<file path="src/rtl/ascon_pack.sv">
// Shared ASCON constants and types used by the output buffer.
package ascon_pack;

  localparam int BLOCK_WIDTH    = 128;
  localparam int BLOCK_BYTES    = BLOCK_WIDTH / 8;
  localparam int BYTE_CNT_WIDTH = $clog2(BLOCK_BYTES) + 1;

  typedef enum logic {
    OUT_IDLE,
    OUT_SEND
  } out_state_e;

  // Byte counts above one block are clamped to a full block.
  function automatic logic [BYTE_CNT_WIDTH-1:0] sat_bytes(input logic [BYTE_CNT_WIDTH-1:0] b);
    return (b > BYTE_CNT_WIDTH'(BLOCK_BYTES)) ? BYTE_CNT_WIDTH'(BLOCK_BYTES) : b;
  endfunction

endpackage

</file>
<file path="src/rtl/ascon_strb_gen.sv">
// Byte strobe mask for one output word: MSB strobe is the first byte of the word.
module ascon_strb_gen
  import ascon_pack::*;
#(
  parameter int WORD_BYTES = 4
) (
  input  logic [BYTE_CNT_WIDTH-1:0] bytes_rem,
  output logic [WORD_BYTES-1:0]     strb
);

  always_comb begin
    strb = '0;
    for (int k = 0; k < WORD_BYTES; k++) begin
      strb[WORD_BYTES-1-k] = (BYTE_CNT_WIDTH'(k) < bytes_rem);
    end
  end

endmodule

</file>
<file path="src/rtl/ascon_output_buffer.sv">
// Serialises one 128-bit ASCON block onto a WORD_WIDTH stream with byte strobes.
// Optional: define ASCON_OUT_ZEROIZE_EN to clear held data after the final word.
module ascon_output_buffer
  import ascon_pack::*;
#(
  parameter int WORD_WIDTH = 32
) (
  input  logic                      clk,
  input  logic                      rst,
  input  logic                      blk_valid_i,
  output logic                      blk_ready_o,
  input  logic [BLOCK_WIDTH-1:0]    blk_data_i,
  input  logic [BYTE_CNT_WIDTH-1:0] blk_bytes_i,
  input  logic                      blk_last_i,
  output logic                      word_valid_o,
  input  logic                      word_ready_i,
  output logic [WORD_WIDTH-1:0]     word_data_o,
  output logic [WORD_WIDTH/8-1:0]   word_strb_o,
  output logic                      word_last_o,
  output logic                      busy_o
);

  localparam int WORD_BYTES = WORD_WIDTH / 8;
  localparam logic [BYTE_CNT_WIDTH-1:0] WORD_BYTES_C  = BYTE_CNT_WIDTH'(WORD_BYTES);
  localparam logic [BYTE_CNT_WIDTH-1:0] WORD_BYTES_M1 = BYTE_CNT_WIDTH'(WORD_BYTES - 1);
  localparam logic [BYTE_CNT_WIDTH-1:0] ONE_C         = BYTE_CNT_WIDTH'(1);

  out_state_e                state_q, state_d;
  logic [BLOCK_WIDTH-1:0]    shift_q, blk_masked;
  logic [BYTE_CNT_WIDTH-1:0] bytes_rem_q, words_rem_q;
  logic [BYTE_CNT_WIDTH-1:0] cap_bytes, cap_words, word_take;
  logic                      last_q;
  logic                      blk_hs, cap_go, word_hs, final_hs;
  logic [WORD_BYTES-1:0]     strb_mask;

  assign blk_ready_o  = !rst && (state_q == OUT_IDLE);
  assign word_valid_o = (state_q == OUT_SEND);
  assign busy_o       = (state_q == OUT_SEND);

  assign blk_hs   = blk_valid_i && blk_ready_o;
  assign word_hs  = word_valid_o && word_ready_i;
  assign final_hs = word_hs && (words_rem_q == ONE_C);
  // An empty non-final block carries nothing and is consumed without a transfer.
  assign cap_go   = blk_hs && ((cap_bytes != '0) || blk_last_i);

  always_comb begin
    cap_bytes  = sat_bytes(blk_bytes_i);
    cap_words  = (cap_bytes == '0) ? ONE_C : (cap_bytes + WORD_BYTES_M1) / WORD_BYTES_C;
    blk_masked = blk_data_i;
    for (int i = 0; i < BLOCK_BYTES; i++) begin
      if (BYTE_CNT_WIDTH'(i) >= cap_bytes) blk_masked[BLOCK_WIDTH-1-8*i -: 8] = 8'h00;
    end
  end

  assign word_take = (bytes_rem_q < WORD_BYTES_C) ? bytes_rem_q : WORD_BYTES_C;

  always_comb begin
    // NOTE: default first so every path assigns state_d and no latch is inferred.
    state_d = state_q;
    unique case (state_q)
      OUT_IDLE: if (cap_go)   state_d = OUT_SEND;
      OUT_SEND: if (final_hs) state_d = OUT_IDLE;
      default:                state_d = OUT_IDLE;
    endcase
  end

  always_ff @(posedge clk) begin
    // NOTE: sequential state uses non-blocking assignments only.
    if (rst) state_q <= OUT_IDLE;
    else     state_q <= state_d;
  end

  always_ff @(posedge clk) begin
    if (rst) begin
      // NOTE: the data register is reset too, so no earlier block survives a reset.
      shift_q     <= '0;
      bytes_rem_q <= '0;
      words_rem_q <= '0;
      last_q      <= 1'b0;
    end else if (cap_go) begin
      shift_q     <= blk_masked;
      bytes_rem_q <= cap_bytes;
      words_rem_q <= cap_words;
      last_q      <= blk_last_i;
    end else if (word_hs) begin
`ifdef ASCON_OUT_ZEROIZE_EN
      shift_q     <= final_hs ? '0 : (shift_q << WORD_WIDTH);
`else
      shift_q     <= shift_q << WORD_WIDTH;
`endif
      bytes_rem_q <= bytes_rem_q - word_take;
      words_rem_q <= words_rem_q - ONE_C;
    end
  end

  ascon_strb_gen #(.WORD_BYTES(WORD_BYTES)) u_strb_gen (
    .bytes_rem (bytes_rem_q),
    .strb      (strb_mask)
  );

  assign word_strb_o = word_valid_o ? strb_mask : '0;
  assign word_last_o = word_valid_o && last_q && (words_rem_q == ONE_C);

`ifdef ASCON_OUT_ZEROIZE_EN
  assign word_data_o = word_valid_o ? shift_q[BLOCK_WIDTH-1 -: WORD_WIDTH] : '0;
`else
  assign word_data_o = shift_q[BLOCK_WIDTH-1 -: WORD_WIDTH];
`endif

endmodule

</file>
<file path="config.mk">
export PLATFORM = ihp-sg13g2
export DESIGN_NAME = ascon_output_buffer
export DESIGN_NICKNAME = d
export VERILOG_FILES = /design/src/rtl/ascon_pack.sv /design/src/rtl/ascon_strb_gen.sv /design/src/rtl/ascon_output_buffer.sv
export SDC_FILE = /design/constraint.sdc
export NUM_CORES = 1
export LEC_CHECK = 0
export BUFFER_PORTS_ARGS = -buffer_cell sg13g2_buf_4
export CAP_MARGIN = 25
export CORE_UTILIZATION = 50
export CTS_BUF_LIST = sg13g2_buf_2
export DETAILED_ROUTE_END_ITERATION = 6
export PLACE_DENSITY = 0.88
export SLEW_MARGIN = 15
export SYNTH_ARGS = -nofsm -noshare
export SYNTH_HDL_FRONTEND = slang
export SYNTH_SLANG_ARGS = --single-unit
</file>
<file path="constraint.sdc">
create_clock -name clk -period 1.2 [get_ports clk]
set_input_delay 0.12 -clock clk [delete_from_list [all_inputs] [get_ports clk]]
set_output_delay 0.12 -clock clk [all_outputs]
set_load 0.01 [all_outputs]
</file>
Word-level counts from Yosys, hierarchy flattened. Index checks and enable logic that the tools add are counted.

Add/subtract/negate cells: 3. Equal/unequal tests: 1. Multiplexer cells: 29. Magnitude comparators: 22. Bitwise logic cells: 1. Reductions and logical operators: 12.

Operator list (count): $mux W128 (2); $mux W8 (16); $ge A4 B5 Y1 const A (8); $mux W5 (6); $ge A3 B5 Y1 const A (4); $ge A1 B5 Y1 const A (2); $ge A2 B5 Y1 const A (2); $lt A1 B5 Y1 const A (2); $lt A2 B5 Y1 const A (2); $logic_and A1 B1 Y1 (7); $add A5 B2 Y5 const B (1); $eq A5 B1 Y1 const B (1); $gt A5 B5 Y1 const B (1); $logic_not A5 Y1 (1); $lt A5 B3 Y1 const B (1); $reduce_bool A5 Y1 (1); $sub A5 B1 Y5 const B (1); $sub A5 B5 Y5 (1); $mux W4 (1); $mux W3 (1); $mux W1 (2); $pmux W1 S2 (1); $reduce_bool A2 Y1 (1); $logic_not A1 Y1 (1); other kinds (2) (2).

Word-level logic and storage cells: 73. Output and inout port bits: 40. Bits of input ports: 138. Bits in registers: 140.

Depth between registers and ports, before layout.
Depth after elaboration: 7. Mapped depth: 9. Gate-level depth less buffers: 5.

Hierarchy. Synthesis repeated with hierarchy kept, for this count alone.

Cell total of the unflattened synthesis: 756. Area total of the unflattened synthesis: 12443.0 um^2.

Modules (own cells, without submodules): ascon_output_buffer (cells an instance 752, instances 1, area an instance 12395.9 um^2, seq. area each 6858.4 um^2); ascon_strb_gen (cells an instance 4, instances 1, area an instance 47.2 um^2, seq. area each 0.0 um^2).

Worst setup path after synthesis. OpenSTA, ideal clock, no wires.

Path type: register -> register. From: register state_q (netlist: busy_o). To: register shift_q[79]. Setup time: 0.123 ns. Arrival: 1.095 ns. Path buffers: 4. Required time: 1.077 ns. Setup slack: -0.018 ns. Clock period less this slack: 1.218 ns. Stages on the path, launching flop included: 10. Cell sequence: dfrbpq_1 -> buf_8 -> nor2_1 -> and2_1 -> buf_2 -> nand2_2 -> nand3b_1 -> buf_8 -> buf_16 -> o21ai_1.

Word-level cells in the longest chain between the ends: 5. Elaborated cells on any way between the ends: 7. Those cells by class: mux (1); bitwise (1); reduce/logical (5).

Ends and longest elaborated chain: start, declared (line ascon_output_buffer.sv:28) `out_state_e state_q, state_d;`; start signal, assigned (line ascon_output_buffer.sv:70) `else state_q <= state_d;`; $not A1 Y1 (*); $logic_and A1 B1 Y1 (*) (line ascon_output_buffer.sv:36) `assign blk_ready_o = !rst && (state_q == OUT_IDLE);`; named net blk_ready_o (line ascon_output_buffer.sv:11) `output logic blk_ready_o,`; $logic_and A1 B1 Y1 (*) (line ascon_output_buffer.sv:40) `assign blk_hs = blk_valid_i && blk_ready_o;`; $logic_and A1 B1 Y1 (*) (line ascon_output_buffer.sv:44) `assign cap_go = blk_hs && ((cap_bytes != '0) || blk_last_i);`; $mux W128 or $reduce_bool A2 Y1 (tied branches); end signal, assigned (line ascon_output_buffer.sv:81) `shift_q <= blk_masked;`; end signal, assigned (line ascon_output_buffer.sv:89) `shift_q <= shift_q << WORD_WIDTH;`; end, declared (line ascon_output_buffer.sv:29) `logic [BLOCK_WIDTH-1:0] shift_q, blk_masked;`.

Mark *: on every way through the listed nets, which the timed path passes. The rest lies on a longest branch. A chain may end at the register's enable or synchronous reset.

Worst setup path after layout.
From: register words_rem_q[1]. To: output port word_last_o.

Word-level cells in the longest chain between the ends: 2.

Ends and longest elaborated chain: start, declared (line ascon_output_buffer.sv:30) `logic [BYTE_CNT_WIDTH-1:0] bytes_rem_q, words_rem_q;`; start signal, assigned (line ascon_output_buffer.sv:83) `words_rem_q <= cap_words;`; start signal, assigned (line ascon_output_buffer.sv:92) `words_rem_q <= words_rem_q - ONE_C;`; $eq A5 B1 Y1 (line ascon_output_buffer.sv:102) `assign word_last_o = word_valid_o && last_q && (words_rem_q == ONE_C);`; $logic_and A1 B1 Y1 (line ascon_output_buffer.sv:102); end, declared (line ascon_output_buffer.sv:19) `output logic word_last_o,`.

Every way passes these cells.

==> flow_summary.ini <==
[run_status]
run_status = finished with violations
violated_checks = fanout limit, setup timing

[synthesis]
synth.area.mux_share_pct = 0.2972
netlist-cell-type-count = 32
yosysTopAreaCell = sg13g2_dfrbpq_1
xor_and_xnor_fraction_of_the_mapped_netlist_area_pct = 0.3566
syn_area_mm2 = 0.01221
synth_area_per_cell_um2 = 16.73
synthMostInstantiatedCell = sg13g2_dfrbpq_1
synth_top_area_share_pct = 56.17
ys_seq_elements = 140
synth_compound_area_share_pct = 20.25
synthSimpleGateAreaFrac_pct = 13.15
post_synth_most_frequent_cells = sg13g2_dfrbpq_1, sg13g2_a22oi_1, sg13g2_nand2_1
synth_top_flop_cell = sg13g2_dfrbpq_1
seq_total_area_yosys_pct = 56.17
synth_comb_area_leader = compound AO/OA/AOI/OAI gates
ys_top_cells_by_area = sg13g2_dfrbpq_1, sg13g2_a22oi_1, sg13g2_o21ai_1
yosysWarningCount = 1
post_synth_inst_count = 730

[worst_setup_path]
worstPathArrival_ns = 1.18
r2r_end = busy_o
regToRegStartpoint = words_rem_q[1]
setup.worst_path.start = words_rem_q[1]
crit_cells = 4
endpoint_kind = primary output
timing.reg2reg.worst_path_depth = 11
crit_path_end = word_last_o
critical-path-top-delay-family = simple AND/OR/NAND/NOR gates
worstPathBufferInverterCount = 1
setup.reg_to_reg.worst_slack_ns = -0.07
critical_path.startpoint_type = flop
critical-path-max-stage-delay_ns = 0.21
crit_path_max_fanout = 2
crit_path_cell_trace = nand2b_1 -> nor4_2 -> and3_1 -> buf_8
critPathSlowestCell = sg13g2_dfrbpq_2
setup.worst_path.class = reg -> out
critical_path_required_ns = 1.08

[cts]
tritoncts_clock_tree = built
tritoncts.num_buffers = 49
cts.clk_slew.worst_paths_ns = 0.08
cts-root-to-sink-buffers = 3
cts_max_level = 5
clkSinkCount = 140
cts.root.buffer_cell = sg13g2_buf_2
worst_skew_pair.late_latency_ns = 0.45

[detailed_routing]
postRouteWirelength_um = 36800
drcViolationCount = 0
post_dr_vias_cell = 5.874
wl_metal4_um = 3163
route.layer.metal2.wl_um = 19530
wire_per_inst_um = 29.12
detailroute.via_count = 7425
drt_iter0_markers = 727
metal3WireLength_um = 14050
antenna_left = 0
drt-pass1-iter-count = 5

[layout]
layout-area-overhead-vs-synth_pct = 54.62
final_core_util_pct = 80.07
final_cell_area_mm2 = 0.01889
final_layout_size_suffix_gt1_share_pct = 24.21
antenna_cells_inserted = 0
layout.nets = 1392

[timing]
transition_time_at_the_pin_with_the_least_slew_margin_ns = 0.3672
slew_violations = 0
timing.slew.headroom_pct = 85.36
drv_fanout = 1
finalSetupTns_ns = -0.3076
peak_freq_ghz = 0.7687
period_needed_ns = 1.301
final.setup.worst_slack_ns = -0.1010
finClkSkew_ns = 0.03452
report.final.setup_viol = 10
grt_setup_unrepaired = true
finalHoldViolCount = 0
min_period_over_period_pct = 108.4

[placed_design]
portbufs = 177
gpl.final_weighted_congestion = 0.5581
detailedPlacementHpwl_um = 23810
cell_area_reported_after_detailed_placement_mm2 = 0.01586

[die]
n_tap_cell = 0
io_pins = 178
dieArea_mm2 = 0.03660
die_h_um = 191.3
std_cell_rows = 40
core_mm2 = 0.02359
die-width_um = 191.3
effective_utilization_at_floorplan_pct = 51.78

[pwr]
static-leakage-power_nw = 480.2
p_total_w = 0.01026
pwr_density_cell_mw_per_mm2 = 543.1
max-vdd-ir-drop_uv = 6494

[grt]
wire_length_of_the_first_global_routing_pass_um = 53100
grt.total_usage_pct = 12.92
grt.overflow.total = 0
via_count_of_the_first_global_routing_pass = 7270
grt_start_max_net_pins = 17
grt_antenna_before_repair = 0

[run]
cap_violations = 0

[hold_path]
holdCritPathClass = in -> reg
==> stage by stage <==
step / setup slack [ns] / cells / hold slack, ns
floorplan: 0.05501 / 869 / 0.2156
global placement: -0.01978 / 1052 / 0.2686
detailed placement: -0.05132 / 1052 / 0.2722
CTS: -0.04163 / 1261 / 0.02804
global route: -0.1799 / 1264 / 0.01561
finish: -0.1010 / 1264 / 0.04788
==> power breakdown <==
part           switching (W)  internal (W)
registers          0.0000985       0.00662
clock network        0.00122      0.000834
logic               0.000672      0.000812
==> routing by layer <==
layer   global-route usage (%)  share of wire [%]
Metal2                   34.69                 53
Metal5                       0               0.19
Metal3                   17.75                 38
Metal4                   1.240                8.6
==> what timing repair did <==
| action | in CTS | in global routing |
|---|---|---|
| endpoints found under the setup margin | 31 | 88 |
| pin swaps | 4 | 10 |
| setup buffers | 14 | 3 |
| endpoints found under the hold margin | 133 | 1 |
| resized for setup | 7 | 30 |
| hold buffers | 134 | 1 |
==> area by class of cell <==
cell class	instances	area, um^2
Timing Repair Buffer	416	5920
Tie cell	140	1016
Inverter	63	342.9
Clock buffer	49	444.5
Sequential cell	140	6866
Clock inverter	12	65.32
Multi-Input combinational cell	444	4231
Fill cell	825	4701
==> worst min-delay path by stage <==
stage                              start     endpoint  slack, ns  depth (start not counted)
after floorplan            blk_data_i[6]   shift_q[6]       0.22                          2
after global placement        shift_q[8]  shift_q[40]       0.27                          2
after detailed placement     shift_q[11]  shift_q[43]       0.27                          2
after CTS                 blk_data_i[55]  shift_q[55]       0.03                          4
after global routing         blk_valid_i       last_q       0.02                          5
final                        blk_valid_i       last_q       0.05                          5
==> cells by family (layout without fill, tap and decap cells) <==
group | after synthesis | after routing
AOI/OAI and AO/OA | 245 | 245
and+or+nand+nor | 194 | 194
buffers and inverters | 145 | 540
DFF | 140 | 140
xor gates and xnor gates | 3 | 3
muxes | 2 | 2
other | 1 | 140
==> flip-flops by register name (all words and copies together), names as in the netlist <==
| register | cells |
|---|---|
| shift_q | 128 |
| bytes_rem_q | 5 |
| words_rem_q | 5 |
| busy_o | 1 |
| last_q | 1 |
==> cells in the final DEF (no fill, tap or decap), types with 3 or more instances in the layout <==
master / n
sg13g2_nor2_1: 36
sg13g2_nand3_1: 8
sg13g2_buf_2: 72
sg13g2_o21ai_1: 69
sg13g2_dlygate4sd3_1: 135
sg13g2_buf_4: 193
sg13g2_nor2_2: 4
sg13g2_a21oi_1: 51
sg13g2_nor3_1: 15
sg13g2_inv_1: 75
sg13g2_buf_1: 52
sg13g2_nor4_2: 4
sg13g2_a22oi_1: 109
sg13g2_dfrbpq_2: 4
sg13g2_a21oi_2: 6
sg13g2_a21o_1: 8
sg13g2_nand2_2: 5
sg13g2_nand2_1: 78
sg13g2_buf_8: 12
sg13g2_nor3_2: 3
sg13g2_dfrbpq_1: 136
sg13g2_tiehi: 140
sg13g2_and2_1: 10
sg13g2_nand2b_1: 6
sg13g2_nor2b_1: 18
==> worst reg2reg max path: cells and delay by family (launching register included) <==
family | cells | stage delay (ns)
AOI/OAI and AO/OA | 2 | 0.17
buffers and inverters | 7 | 0.52
DFF | 1 | 0.21
and+or+nand+nor | 2 | 0.23
(Power assumes the default switching activity.)
